==> src/rtl/wb_rr_arbiter.sv <==
// Round-robin Wishbone arbiter: NM masters share one slave, one transfer per grant,
// with a per-transfer wait-state timeout that returns a bus error to the owner.
module wb_rr_arbiter #(
  parameter int NM      = 4,
  parameter int DW      = 32,
  parameter int AW      = 32,
  parameter int TIMEOUT = 255
) (
  input  logic                 clk_i,
  input  logic                 rst_n_i,
  input  logic [NM-1:0]        m_stb_i,
  input  logic [NM-1:0]        m_we_i,
  input  logic [NM*AW-1:0]     m_adr_i,
  input  logic [NM*DW-1:0]     m_dat_i,
  input  logic [NM*DW/8-1:0]   m_sel_i,
  output logic [NM-1:0]        m_ack_o,
  output logic [NM-1:0]        m_err_o,
  output logic [DW-1:0]        m_dat_o,
  output logic                 s_stb_o,
  output logic                 s_we_o,
  output logic [AW-1:0]        s_adr_o,
  output logic [DW-1:0]        s_dat_o,
  output logic [DW/8-1:0]      s_sel_o,
  input  logic                 s_ack_i,
  input  logic [DW-1:0]        s_dat_i,
  output logic [NM-1:0]        gnt_o
);

  localparam int          PW  = (NM > 1) ? $clog2(NM) : 1;
  localparam int unsigned NMU = NM;
  localparam int unsigned AWU = AW;
  localparam int unsigned DWU = DW;
  localparam int unsigned SWU = DW / 8;

  typedef enum logic {IDLE, BUSY} state_t;

  state_t          state;
  logic [PW-1:0]   ptr;
  logic [PW-1:0]   owner;
  logic [PW-1:0]   owner_next;
  logic [PW-1:0]   pick;
  logic [NM-1:0]   pick_oh;
  logic            found;
  logic [7:0]      wait_cnt;
  logic            busy;
  logic            own_stb;
  logic            own_we;
  logic            xfer_ack;
  logic            tmo;
  int unsigned     cand;

  // Search starts at ptr and wraps, so the last-served master has lowest priority.
  always_comb begin
    found   = 1'b0;
    pick    = '0;
    pick_oh = '0;
    cand    = 0;
    for (int unsigned i = 0; i < NMU; i++) begin
      cand = 32'(ptr) + i;
      if (cand >= NMU) cand = cand - NMU;
      if (!found && m_stb_i[cand[PW-1:0]]) begin
        found = 1'b1;
        pick  = cand[PW-1:0];
      end
    end
    pick_oh[pick] = found;
  end

  assign busy     = (state == BUSY);
  assign own_stb  = busy & |(m_stb_i & gnt_o);
  assign own_we   = busy & |(m_we_i & gnt_o);
  assign s_stb_o  = own_stb;
  assign s_we_o   = own_we;
  assign xfer_ack = s_ack_i & own_stb;
  // Timeout fires in the cycle the counter would reach TIMEOUT; an ack wins.
  assign tmo      = own_stb & ~s_ack_i & (wait_cnt == 8'(TIMEOUT - 1));
  assign m_ack_o  = gnt_o & {NM{xfer_ack}};
  assign m_err_o  = gnt_o & {NM{tmo}};
  assign m_dat_o  = s_dat_i;

  assign owner_next = (owner == PW'(NM - 1)) ? '0 : owner + 1'b1;

  always_comb begin
    s_adr_o = '0;
    s_dat_o = '0;
    s_sel_o = '0;
    for (int unsigned k = 0; k < NMU; k++) begin
      if (busy && gnt_o[k]) begin
        s_adr_o = m_adr_i[k*AWU +: AW];
        s_dat_o = m_dat_i[k*DWU +: DW];
        s_sel_o = m_sel_i[k*SWU +: DW/8];
      end
    end
  end

  always_ff @(posedge clk_i or negedge rst_n_i) begin
    if (!rst_n_i) begin
      state    <= IDLE;
      gnt_o    <= '0;
      owner    <= '0;
      ptr      <= '0;
      wait_cnt <= '0;
    end else begin
      case (state)
        IDLE: begin
          if (found) begin
            state    <= BUSY;
            gnt_o    <= pick_oh;
            owner    <= pick;
            wait_cnt <= '0;
          end
        end
        BUSY: begin
          if (!own_stb || xfer_ack || tmo) begin
            state <= IDLE;
            gnt_o <= '0;
            ptr   <= owner_next;
          end else begin
            wait_cnt <= wait_cnt + 8'd1;
          end
        end
        default: begin
          state <= IDLE;
          gnt_o <= '0;
        end
      endcase
    end
  end

endmodule

==> config.mk <==
export PLATFORM = ihp-sg13g2
export DESIGN_NAME = wb_rr_arbiter
export DESIGN_NICKNAME = d
export VERILOG_FILES = /design/src/rtl/wb_rr_arbiter.sv
export SDC_FILE = /design/constraint.sdc
export NUM_CORES = 1
export LEC_CHECK = 0
export BUFFER_PORTS_ARGS = -buffer_cell sg13g2_buf_4
export CORE_ASPECT_RATIO = 1.25
export CORE_UTILIZATION = 36
export DETAILED_ROUTE_END_ITERATION = 12
export GPL_TIMING_DRIVEN = 0
export PLACE_DENSITY = 0.87
export RECOVER_POWER = 100
export SLEW_MARGIN = 10
export SYNTH_ARGS = -nofsm -noshare
export SYNTH_HDL_FRONTEND = slang
export SYNTH_SLANG_ARGS = --single-unit
==> constraint.sdc <==
create_clock -name clk_i -period 1.28 [get_ports clk_i]
set_input_delay 0.064 -clock clk_i [delete_from_list [all_inputs] [get_ports clk_i]]
set_output_delay 0.064 -clock clk_i [all_outputs]
set_load 0.02 [all_outputs]
Yosys cells after proc, flatten, opt, wreduce, memory -nomap -nowiden:

Cells that the tools add are included.

* bits in registers: 17
* bits of input ports: 315
* output and inout port bits: 114
* logic and storage cells: 105

* $add $sub $neg: 9
* $lt $le $gt $ge: 10
* eq/ne operators: 5
* multiplexer cells: 44
* bitwise logic cells: 12
* reductions and logical operators: 20

Operators by type and width (number)
* 32-bit two-way mux: 8
* 4-bit two-way mux: 6
* 4-bit bitwise AND: 5
* 2-bit two-way mux: 9
* 8-bit two-way mux: 2
* 8-bit one-hot mux with 2 select lines: 1
* 2-bit by 3-bit < comparator with 1-bit output, second input constant: 5
* 1-bit two-way mux: 11
* 3-bit >= comparator, second input constant: 3
* 8-bit by 1-bit adder with 8-bit output, second input constant: 1
* 1-bit binary-select mux with 2-bit select: 4
* 8-bit == test, second input constant: 1
* 1-bit logical AND: 8
* 4-bit one-hot mux with 2 select lines: 1
* 2-bit AND reduction: 4
* 4-bit OR reduction: 2
* 2-bit by 1-bit subtractor with 2-bit output, second input constant: 4
* 2-bit by 2-bit adder with 3-bit output, second input constant: 2
* 1-bit bitwise AND: 5
* 1-bit logical NOT: 4
* 2-bit != test, second input constant: 2
* 2-bit by 1-bit adder with 3-bit output, second input constant: 1
* 2-bit by 3-bit >= comparator with 1-bit output, second input constant: 1
* 2-bit by 1-bit adder with 2-bit output, second input constant: 1
* 7 further kinds: 9

Depth between registers and ports, before layout:

Gate-level depths: netlist of the first run.

* depth after elaboration: 21
* depth in mapped cells: 8
* gate-level depth less buffers: 5

Least setup slack after synthesis of the first run:

No wires, ideal clock.

* path kind: flip-flop to flip-flop
* start: register gnt_o[3]
* end: register wait_cnt[7]
* library setup time: 0.122 ns
* arrival time: 1.103 ns
* required time: 1.158 ns
* slack: 0.056 ns
* cell stages (with the launch flop): 8
* buffers on the path: 2
* clock period less this slack: 1.224 ns
* path through: dfrbpq_1 buf_8 a22oi_1 a21o_1 buf_4 nor3_2 and3_1 mux2_1

* word-level cells in the longest chain between the ends: 8
* elaborated cells between the ends (all ways): 11
* those cells by class: eq/ne (1); bitwise (5); reduce/logical (5)

Ends and longest elaborated chain
* from (decl): RTL line 26 `output logic [NM-1:0] gnt_o`
* from (signal assigned): RTL line 108 `gnt_o <= pick_oh;`
* 4-bit bitwise AND *: RTL line 70 `assign own_stb = busy & |(m_stb_i & gnt_o);`
* 4-bit OR reduction *: RTL line 70
* 1-bit bitwise AND *: RTL line 70
* 1-bit bitwise AND (tied with other cells): RTL line 76 `assign tmo = own_stb & ~s_ack_i & (wait_cnt == 8'(TIMEOUT - 1));`
* 1-bit bitwise AND / 1-bit logical OR (equally long branches): RTL line 76, 114
* 1-bit logical OR *: RTL line 114 `if (!own_stb || xfer_ack || tmo) begin`
* 2-bit != test (no source line) *
* 2-bit AND reduction (no source line) *
* to (signal assigned): RTL line 119 `wait_cnt <= wait_cnt + 8'd1;`
* to (decl): RTL line 44 `logic [7:0] wait_cnt;`

Every way passes the cells marked *; elsewhere a longest branch is shown, timed or not.
A chain may end at the register's enable or synchronous reset.

Final worst setup path of the first run:

* start: register gnt_o[3]
* end: output port s_adr_o[18]

* word-level cells in the longest chain between the ends: 2

Ends and longest elaborated chain
* 1-bit logical AND: RTL line 88 `if (busy && gnt_o[k]) begin`
* 32-bit two-way mux: RTL line 88
* to (decl): RTL line 21 `output logic [AW-1:0] s_adr_o,`

No other way between the ends.

==> results by group, run 1 <==
Critical path
  • Reg2Reg Setup Slack: -0.06 ns
  • Critical path startpoint: gnt_o[3]$_DFFE_PN0P_
  • Critical Path Fanout Max: 8
  • Reg2reg start: gnt_o[2]$_DFFE_PN0P_
  • Critical path class: reg2out
  • R2r endpoint: wait_cnt[7]$_DFFE_PN0P_
  • Worst reg2reg path depth: 7
  • Crit path DAT: 1.42 ns
  • Critical Path Sink Type: primary output
  • CP required: 1.22 ns
  • Crit path launch type: flip-flop
  • Crit path to: s_adr_o[18]

Synth
  • Mapped Nets: 790
  • Top-count cell post-synth: o21ai_1
  • Yosys warns: 1
  • Main combinational cell family by area after synthesis: compound AO/OA/AOI/OAI gates
  • Post-synthesis simple-gate area fraction: 18.91%
  • Most common library cells after synthesis: o21ai_1 (148), nand2_1 (84), a221oi_1 (70), buf_1 (67), dfrbpq_1 (17)
  • Top FF cell, synth: dfrbpq_1
  • Mapped Cells: 475
  • Synth top area cells: o21ai_1 (26%), a221oi_1 (20%), dfrbpq_1 (16%), nand2_1 (12%), buf_1 (9.4%)
  • Post-synthesis cell area: 5182 sq um
  • Post-synthesis mux area share: 1.050%
  • Register area share after synthesis: 16.07%
  • Area share of the largest cell type after synthesis: 25.91%
  • Area leader, netlist: o21ai_1
  • Yosys cell types: 26
  • Post-synthesis register bit count: 17
  • Fraction of synthesized cell area in xor and xnor cells: 1.120%
  • Syn_area_per_cell: 10.91 sq um
  • Complex-gate fraction of the synthesized area: 48.53%

Power and ir drop
  • Leak: 0.2913 uW
  • VDD IR max: 0.01091 V
  • Pwr Density: 656.4 nW/um^2

Final layout
  • Share of cells above drive strength 1: 49.58%
  • Sequential cell area: 843.7 sq um
  • Design area: 12,460 sq um
  • Area grow syn2layout: 140.5%
  • Finished Layout Cells: 948
  • Fillers: 456
  • Fin nets: 1,262
  • Area of the multi-input gates: 3651 sq um
  • Post-layout util: 87.99%
  • Ant diodes: 0

Placement
  • Port bufs: 396
  • Hpwl dp: 29,550 microns
  • Cell Area, Placed: 11,260 sq um
  • RD Place Congestion: 0.6736
  • Dpl cells: 916

Timing
  • Layout Skew: 0.008496 ns
  • RSZ-0062 raised after global routing: yes
  • Minimum clock period: 1.484 ns
  • FMAX: 0.6741 GHz
  • Rel. slew slack: 82.17%
  • Max-fanout violation count: 0
  • Worst-margin pin slew: 0.4470 ns
  • Setup violators final: 78
  • Minimum hold slack: 0.1001 ns
  • Fin crit share: 115.9%
  • Hold Violations, Final: 0
  • Final WS setup: -0.2035 ns
  • Max Slew Vio Count: 0

Clocking
  • CTS tree: done
  • Inserted Clock Buffers: 5
  • CTS Sinks: 17
  • CTS Buffer Depth: 2
  • Root Buffer: buf_4
  • Clock-pin slew on the worst setup and hold paths: 0.05 ns
  • Worst skew pair latency: 0.20 ns
  • H-tree depth: 2

Die
  • TAP cells: 0
  • Die footprint: 24,070 sq um
  • Io pins: 429
  • FP Rows: 35
  • Core area: 14,160 sq um
  • Die extent in y: 169.1 microns
  • Starting Density: 36.59%
  • DIE WIDTH: 142.3 microns

Drt
  • DRT Pass-1 Iters: 4
  • Wl on Metal2: 17,950 microns
  • Post-route DRC: 0
  • Antenna viol nets, final: 0
  • Wire length per cell: 39.51 microns
  • Metal4 wire len: 4185 microns
  • Vias per cell: 6.660
  • DRT iter0 DRCs: 768
  • Drt total wl: 37,450 microns
  • WL Metal3: 15,170 microns
  • Via Count: 6,314

Global routing
  • First-pass GRT wire length: 48,790 microns
  • GRT Overall Usage: 18.89%
  • Vias in the first global route: 5,735
  • Pin count of the biggest net entering global routing: 9
  • Initial antenna violation count: 0
  • GRT Residual Overflow: 0

Hold path
  • Min-delay worst type: in2async

Flow run
  • Max Cap Violations: 0

Outcome
  • Failing checks: negative setup slack
  • Status: complete, but fails checks
per-stage QoR:
step                      TNS [ns]  setup WS [ns]  power (uW)
after floorplan                  0        0.05557        3686
after global placement     -0.1540       -0.01996        6324
after detailed placement    -15.42        -0.4905        6616
after CTS                   -2.986        -0.1034        7726
after global routing        -10.70        -0.2515        8526
final                       -5.641        -0.2035        8179
registers in the layout, summed over array words and instances, names as in the netlist:
signal / flops
ptr: 2
owner: 2
gnt_o: 4
wait_cnt: 8
busy: 1
kinds of logic after synthesis:
logic type	after synthesis
flip-flops	17
AND/OR/NAND/NOR	124
buffers and inverters	94
XOR/XNOR	4
multiplexers	3
AO/OA/AOI/OAI	233
critical path: stages, from the launching register on:
cell and delay (ns):
dfrbpq_1 0.24, buf_8 0.11, and2_2 0.15, buf_8 0.10
buf_8 0.08, buf_2 0.11, buf_8 0.09, nand2_1 0.08
o21ai_1 0.09, buf_4 0.16
worst min-delay path by stage:
stage                            from                      end
final                         rst_n_i  wait_cnt[1]$_DFFE_PN0P_
after global routing          rst_n_i  wait_cnt[1]$_DFFE_PN0P_
after CTS                     rst_n_i  wait_cnt[1]$_DFFE_PN0P_
after detailed placement      rst_n_i  wait_cnt[1]$_DFFE_PN0P_
after global placement    s_dat_i[16]              m_dat_o[16]
after floorplan               rst_n_i           busy$_DFF_PN0_
what timing repair did:
action | CTS | global route
resized for setup | 144 | 37
setup endpoints to repair | 77 | 77
setup buffers | 16 | 16
pin swaps | 64 | 39
hold buffers | 0 | 0
area by class of cell:
cell class	instances	area share, %
sequential	17	6.771
buffer	76	7.994
multi-input combinational	364	29.30
clock buffer	5	0.5824
timing repair buffer	473	54.60
clock inverter	3	0.1310
inverter	10	0.6261
layer usage:
layer   track usage [%]  part of all wire, %  up-vias
Metal5           0.2734                 0.39        -
Metal2            48.68                   48     3036
Metal4            2.661                   11       14
Metal1                -                    -     2699
Metal3            26.47                   41      565
report_power, final:
group / switching, uW / internal [uW] / total [uW]
clock: 153 / 151 / 304
sequential: 108 / 934 / 1040
combinational: 3420 / 3410 / 6830
total: 3680 / 4490 / 8180
cell usage in the layout, fill, tap and decap left out:
cell type,n
inv_8,1
nor2_1,8
nor4_1,1
and2_1,10
nor2_2,2
a21oi_1,6
and3_1,1
nand2b_1,3
and3_2,2
o21ai_1,148
a221oi_1,70
buf_2,22
inv_4,2
a21o_1,3
inv_1,10
buf_16,11
nand4_1,2
nor4_2,1
dfrbpq_1,11
nor3_1,1
buf_4,373
a22oi_1,5
and2_2,3
dfrbpq_2,6
nor3_2,2
or2_1,2
buf_8,42
mux2_1,3
a21oi_2,1
nand2_2,2
buf_1,106
nand2_1,82
nor2b_1,2
xnor2_1,2
xor2_1,2
Power figures use the tool's default switching activity.
==> run 2: changes to the inputs <==
--- a/config.mk
+++ b/config.mk
@@ -11,7 +11,6 @@
 export DETAILED_ROUTE_END_ITERATION = 12
 export GPL_TIMING_DRIVEN = 0
 export PLACE_DENSITY = 0.87
-export RECOVER_POWER = 100
 export SLEW_MARGIN = 10
 export SYNTH_ARGS = -nofsm -noshare
 export SYNTH_HDL_FRONTEND = slang
==> run 2 against run 1 <==
  * Largest cell class unchanged
  * Clock power hardly changed
  * Die area stayed put
  * Core utilization grew 1.7 points
  * Highest routed layer unchanged
  * Count of clock-buffer cells in the layout is the same
  * Routed wire length barely moved
  * Sequential cell count stayed put
  * The flow still finishes with violations (negative setup slack)
  * Register-to-register slack better by 0.03 ns
  * Critical path type unchanged
  * Setup slack improved by 0.018 ns
==> results by group, run 2 (same netlist as run 1, synthesis figures left out) <==
Clocking
  • CTS tree: done
  • Worst skew pair latency: 0.20 ns (about the same)
  • Clock-pin slew on the worst setup and hold paths: 0.05 ns (about the same)
  • H-tree depth: 2 (unchanged)
  • Root Buffer: buf_4
  • CTS Buffer Depth: 2 (unchanged)
  • Inserted Clock Buffers: 5 (unchanged)
  • CTS Sinks: 17 (unchanged)

Final layout
  • Design area: 12,700 sq um (+2.0%)
  • Commonest non-fill, non-tap cells in the layout: buf_4 (406), o21ai_1 (148), nand2_1 (82), buf_1 (73), a221oi_1 (70)
  • Max FFs per register: 8 (unchanged)
  • Share of cells above drive strength 1: 53.27% (+3.7 points)
  • Commonest non-fill, non-tap cell in the layout: buf_4
  • Largest Register: wait_cnt
  • Fin nets: 1,262 (unchanged)
  • Area grow syn2layout: 145.2%
  • Top Registers: wait_cnt (8), gnt_o (4)
  • Ant diodes: 0 (unchanged)

Power and ir drop
  • Int Pwr: 4531 uW (+0.81%)
  • Psw: 3671 uW (-0.35%)
  • Flop pwr share: 12.7% (about the same)
  • Total power: 8203 uW (+0.29%)
  • Clock share of power: 3.7% (about the same)
  • Leak: 0.2851 uW (-2.1%)
  • Sw Ratio: 44.76% (-0.28 points)
  • VDD IR max: 0.01094 V (+0.30%)
  • Combinational share of power: 83.6% (about the same)
  • Pwr Density: 645.7 nW/um^2 (-1.6%)

Critical path
  • Family with the most delay on the worst path: buffers and inverters
  • CP required: 1.22 ns (about the same)
  • Critical Path Slowest Stage Cell: dfrbpq_2
  • Critical Path Sink Type: primary output
  • R2r endpoint: wait_cnt[7]$_DFFE_PN0P_
  • Reg2Reg Setup Slack: -0.03 ns (+0.03 ns)
  • Critical path class: reg2out
  • Worst path max stage delay: 0.21 ns (-0.03 ns)
  • Crit path buf inv count: 6 (unchanged)
  • Crit path DAT: 1.40 ns (-0.02 ns)
  • Worst reg2reg path depth: 7 (unchanged)
  • Critical Path Fanout Max: 8 (unchanged)
  • Crit path launch type: flip-flop
  • CP cell instances: buf_16 > and3_2 > buf_8 > buf_16 > buf_16 > buf_16 > a221oi_1 > o21ai_1 > buf_4
  • Critical path startpoint: busy$_DFF_PN0_
  • Reg2reg start: gnt_o[2]$_DFFE_PN0P_
  • Crit path top cell by count: buf_16

Drt
  • Via Count: 6,361 (+0.74%)
  • DRT Pass-1 Iters: 5 (+1)
  • Vias per cell: 6.710 (+0.74%)
  • Wire length per cell: 39.47 microns (about the same)
  • Post-route DRC: 0 (unchanged)
  • Antenna viol nets, final: 0 (unchanged)
  • Drt total wl: 37,420 microns (about the same)
  • DRT iter0 DRCs: 856 (+11%)

Global routing
  • GRT Residual Overflow: 0 (unchanged)
  • Pin count of the biggest net entering global routing: 9 (unchanged)
  • Vias in the first global route: 5,735 (unchanged)
  • GRT Overall Usage: 18.89% (unchanged)
  • First-pass GRT wire length: 48,790 microns (unchanged)
  • Initial antenna violation count: 0 (unchanged)

Timing
  • Final WS setup: -0.1858 ns (+0.01770 ns)
  • FMAX: 0.6822 GHz (+1.2%)
  • RSZ-0062 raised after global routing: yes
  • Max-fanout violation count: 0 (unchanged)
  • Rel. slew slack: 83.29% (+1.1 points)
  • Max Slew Vio Count: 0 (unchanged)
  • Setup violators final: 69 (-12%)
  • Worst-margin pin slew: 0.4191 ns (-0.02794 ns)
  • Hold Violations, Final: 0 (unchanged)
  • Layout Skew: 0.008000 ns (-0.0004960 ns)
  • Setup TNS Final: -5.051 ns (+0.5899 ns)
  • Fin crit share: 114.5% (-1.4 points)
  • Minimum clock period: 1.466 ns (-0.01770 ns)

Die
  • Die extent in y: 169.1 microns (unchanged)
  • Starting Density: 36.59% (unchanged)
  • Core area: 14,160 sq um (unchanged)
  • TAP cells: 0 (unchanged)
  • FP Rows: 35 (unchanged)
  • Die footprint: 24,070 sq um (unchanged)
  • DIE WIDTH: 142.3 microns (unchanged)
  • Io pins: 429 (unchanged)

Placement
  • Hpwl dp: 29,550 microns (unchanged)
  • Port bufs: 396 (unchanged)
  • Cell Area, Placed: 11,260 sq um (unchanged)
  • RD Place Congestion: 0.6736 (unchanged)

Outcome
  • Status: complete, but fails checks
  • Failing checks: negative setup slack

Flow run
  • Max Cap Violations: 0 (unchanged)

Hold path
  • Min-delay worst type: in2async
-- run 2: power by group through the flow --
stage | sequential (uW) | combinational [uW] | clock [uW]
2_1_floorplan | 1020 | 2670 | 0
3_3_place_gp | 1010 | 5310 | 0
3_5_place_dp | 1020 | 5590 | 0
4_1_cts | 1040 | 6400 | 290
5_1_grt | 1060 | 7190 | 318
6_report | 1050 | 6860 | 301
-- run 2: worst max path at each step --
| stage | slack (ns) | end | depth (start not counted) |
|---|---|---|---|
| after floorplan | 0.06 | wait_cnt[7]$_DFFE_PN0P_ | 7 |
| final | -0.19 | s_adr_o[18] | 9 |
| after global routing | -0.25 | s_adr_o[18] | 9 |
| after CTS | -0.10 | s_adr_o[16] | 9 |
| after global placement | -0.02 | s_adr_o[14] | 8 |
| after detailed placement | -0.49 | s_adr_o[16] | 12 |
-- run 2: per-layer routing --
layer / wire length [microns] / part of all wire, % / track usage, %
Metal5: 239 / 0.64 / 0.2734
Metal4: 4602 / 12 / 2.661
Metal3: 14990 / 40 / 26.47
Metal2: 17590 / 47 / 48.68
-- run 2: what timing repair did --
item | CTS | global route
gates resized for setup | 144 | 37
endpoints found under the setup margin | 77 | 77
setup buffers | 16 | 16
pin swaps | 64 | 39
hold buffers | 0 | 0
-- run 2: area by class of cell --
type | instances | area, sq um
multi-input cells | 364 | 3651
clock inverters | 3 | 16.33
repair buffers | 473 | 7044
clock buffers | 5 | 72.58
fillers | 426 | 1457
inverters | 10 | 78.02
flip-flops and latches | 17 | 847.3
plain buffers | 76 | 996.1
-- run 2: per-stage QoR --
step                      setup WS [ns]  util, %  cells  hold WS (ns)
after detailed placement        -0.4905    79.49    916        0.2520
after global routing            -0.2515    89.71    948       0.04090
after floorplan                 0.05557        -    475        0.1610
after global placement         -0.01996    77.18    871        0.2596
final                           -0.1858    89.71    948       0.05321
after CTS                       -0.1034    87.28    933       0.05439
==> run 3: changes to the inputs <==
--- a/config.mk
+++ b/config.mk
@@ -9,7 +9,6 @@
 export CORE_ASPECT_RATIO = 1.25
 export CORE_UTILIZATION = 36
 export DETAILED_ROUTE_END_ITERATION = 12
-export GPL_TIMING_DRIVEN = 0
 export PLACE_DENSITY = 0.87
 export SLEW_MARGIN = 10
 export SYNTH_ARGS = -nofsm -noshare
==> constraint.sdc (replaced) <==
create_clock -name clk_i -period 1.5 [get_ports clk_i]
set_input_delay 0.075 -clock clk_i [delete_from_list [all_inputs] [get_ports clk_i]]
set_output_delay 0.075 -clock clk_i [all_outputs]
set_load 0.02 [all_outputs]
==> run 3 against run 2 <==
  * The run now ends clean
  * Die area did not move
  * Count of clock-buffer cells in the layout stayed put
  * Non-clock buffer count fell by 102
  * Via count is 15% lower
  * Largest cell class unchanged
  * Highest routed layer unchanged
==> results by group, run 3 (same netlist as run 1, synthesis figures left out) <==
Drt
  • Antenna viol nets, final: 0 (unchanged)
  • Wire length per cell: 35.00 microns (-11%)
  • DRT iter0 DRCs: 430 (-50%)
  • Post-route DRC: 0 (unchanged)
  • DRT Pass-1 Iters: 5 (unchanged)
  • Vias per cell: 6.388 (-4.8%)
  • Via Count: 5,404 (-15%)
  • Drt total wl: 29,610 microns (-21%)

Power and ir drop
  • Flop pwr share: 15.5% (+2.8 points)
  • Combinational share of power: 80.3% (-3.3 points)
  • Pwr Density: 542.3 nW/um^2 (-16%)
  • Leak: 0.3399 uW (+19%)
  • Sw Ratio: 46.33% (+1.6 points)
  • Psw: 2668 uW (-27%)
  • Clock share of power: 4.2% (+0.5 points)
  • Int Pwr: 3090 uW (-32%)
  • VDD IR max: 0.01312 V (+20%)

Global routing
  • GRT Residual Overflow: 0 (unchanged)
  • First-pass GRT wire length: 41,440 microns (-15%)
  • Vias in the first global route: 5,013 (-13%)
  • GRT Overall Usage: 15.83% (-3.1 points)
  • Initial antenna violation count: 0 (unchanged)
  • Pin count of the biggest net entering global routing: 9 (unchanged)

Critical path
  • Crit path launch type: flip-flop
  • Critical Path Sink Type: primary output
  • Crit path DAT: 1.33 ns (-0.07 ns)
  • Reg2Reg Setup Slack: 0.29 ns (+0.32 ns)
  • CP required: 1.42 ns (+0.20 ns)
  • Reg2reg start: gnt_o[0]$_DFFE_PN0P_
  • Critical path class: reg2out
  • Worst reg2reg path depth: 6 (-1)
  • R2r endpoint: wait_cnt[6]$_DFFE_PN0P_
  • Critical Path Fanout Max: 8 (unchanged)

Die
  • Io pins: 429 (unchanged)
  • FP Rows: 35 (unchanged)
  • Starting Density: 36.59% (unchanged)
  • TAP cells: 0 (unchanged)
  • DIE WIDTH: 142.3 microns (unchanged)
  • Die extent in y: 169.1 microns (unchanged)
  • Core area: 14,160 sq um (unchanged)
  • Die footprint: 24,070 sq um (unchanged)

Final layout
  • Largest Register: wait_cnt
  • Design area: 10,620 sq um (-16%)
  • Fillers: 674 (+58%)
  • Top Registers: wait_cnt (8), gnt_o (4)
  • Max FFs per register: 8 (unchanged)
  • Fin nets: 1,160 (-8.1%)
  • Commonest non-fill, non-tap cell in the layout: buf_4
  • Area grow syn2layout: 104.9%
  • Finished Layout Cells: 846 (-11%)
  • Commonest non-fill, non-tap cells in the layout: buf_4 (372), o21ai_1 (148), nand2_1 (84), a221oi_1 (70), buf_1 (63)
  • Share of cells above drive strength 1: 46.69% (-6.6 points)
  • Ant diodes: 0 (unchanged)

Placement
  • RD Place Congestion: 0.6501 (-3.5%)
  • Hpwl dp: 26,680 microns (-9.7%)
  • Dpl cells: 836 (-8.7%)
  • Cell Area, Placed: 10,470 sq um (-7.0%)
  • Port bufs: 364 (-8.1%)
  • Post-place setup slack: 0.2388 ns (+0.7293 ns)

Timing
  • Final WS setup: 0.09808 ns (+0.2839 ns)
  • Rel. slew slack: 87.32% (+4.0 points)
  • Max Slew Vio Count: 0 (unchanged)
  • Worst-margin pin slew: 0.3180 ns (-0.1011 ns)
  • FMAX: 0.7133 GHz
  • Minimum hold slack: 0.07745 ns (+0.02424 ns)
  • Hold Violations, Final: 0 (unchanged)
  • Setup TNS Final: 0 ns (+5.051 ns)
  • Minimum clock period: 1.402 ns
  • Layout Skew: 0.004496 ns (-0.003505 ns)
  • Max-fanout violation count: 0 (unchanged)
  • Fin crit share: 93.46%
  • Setup violators final: 0 (-100%)

Clocking
  • Inserted Clock Buffers: 5 (unchanged)
  • Root Buffer: buf_4
  • CTS tree: done
  • H-tree depth: 2 (unchanged)
  • CTS Buffer Depth: 2 (unchanged)
  • Worst skew pair latency: 0.19 ns (about the same)
  • CTS Sinks: 17 (unchanged)
  • Clock-pin slew on the worst setup and hold paths: 0.04 ns (about the same)

Outcome
  • Status: finished, final reports clean

Hold path
  • Min-delay worst type: in2async

Flow run
  • Max Cap Violations: 0 (unchanged)
-- run 3: changes by cell type in the layout (fill, tap and decap cells not counted), sizes merged --
cell / before / now
buf: 554 / 452
-- run 3: final cells by class --
class | instances | area, sq um | area share, %
clock inverters | 3 | 16.33 | 0.1538
inverters | 10 | 59.88 | 0.5639
multi-input cells | 364 | 3623 | 34.13
repair buffers | 447 | 6011 | 56.61
clock buffers | 5 | 72.58 | 0.6835
flip-flops and latches | 17 | 834.6 | 7.861
-- run 3: critical path, stage by stage, from the launching register on --
cell and delay, ns:
dfrbpq_1 0.22, inv_1 0.09, and3_1 0.17, buf_4 0.14, buf_2 0.13, a221oi_1 0.10, o21ai_1 0.15, buf_4 0.14
-- run 3: how the worst max path moves through the flow --
stage	from	cells past startpoint	to	slack, ns
after global placement	busy$_DFF_PN0_	7	s_dat_o[28]	0.27
final	gnt_o[1]$_DFFE_PN0P_	7	s_dat_o[28]	0.1
after detailed placement	gnt_o[2]$_DFFE_PN0P_	6	s_adr_o[15]	0.24
after floorplan	gnt_o[3]$_DFFE_PN0P_	7	wait_cnt[7]$_DFFE_PN0P_	0.28
after global routing	gnt_o[1]$_DFFE_PN0P_	7	s_adr_o[0]	-0.0006
after CTS	busy$_DFF_PN0_	7	s_dat_o[28]	0.02
-- run 3: power by group through the flow --
stage / registers [uW] / logic [uW] / clock network [uW]
after floorplan: 870 / 2280 / 0
after global placement: 881 / 4450 / 0
after detailed placement: 892 / 4550 / 0
after CTS: 885 / 4570 / 245
after global routing: 911 / 4930 / 264
final: 894 / 4620 / 243
-- run 3: stage by stage --
| step | total power, uW | util [%] |
|---|---|---|
| floorplan | 3146 | - |
| global placement | 5332 | 73.90 |
| finish | 5758 | 74.98 |
| CTS | 5700 | 74.53 |
| global route | 6104 | 74.98 |
| detailed placement | 5440 | 73.90 |
-- run 3: timing repair --
action,4_1_cts,5_1_grt
setup endpoints to repair,0,58
setup buffers,0,2
hold buffers,0,0
resized for setup,0,16
-- run 3: per-layer routing --
layer	track usage [%]	wire, microns	vias up
Metal1	-	-	2497
Metal3	23.44	12830	342
Metal5	0	92	-
Metal2	41.13	14400	2555
Metal4	0.5851	2288	10
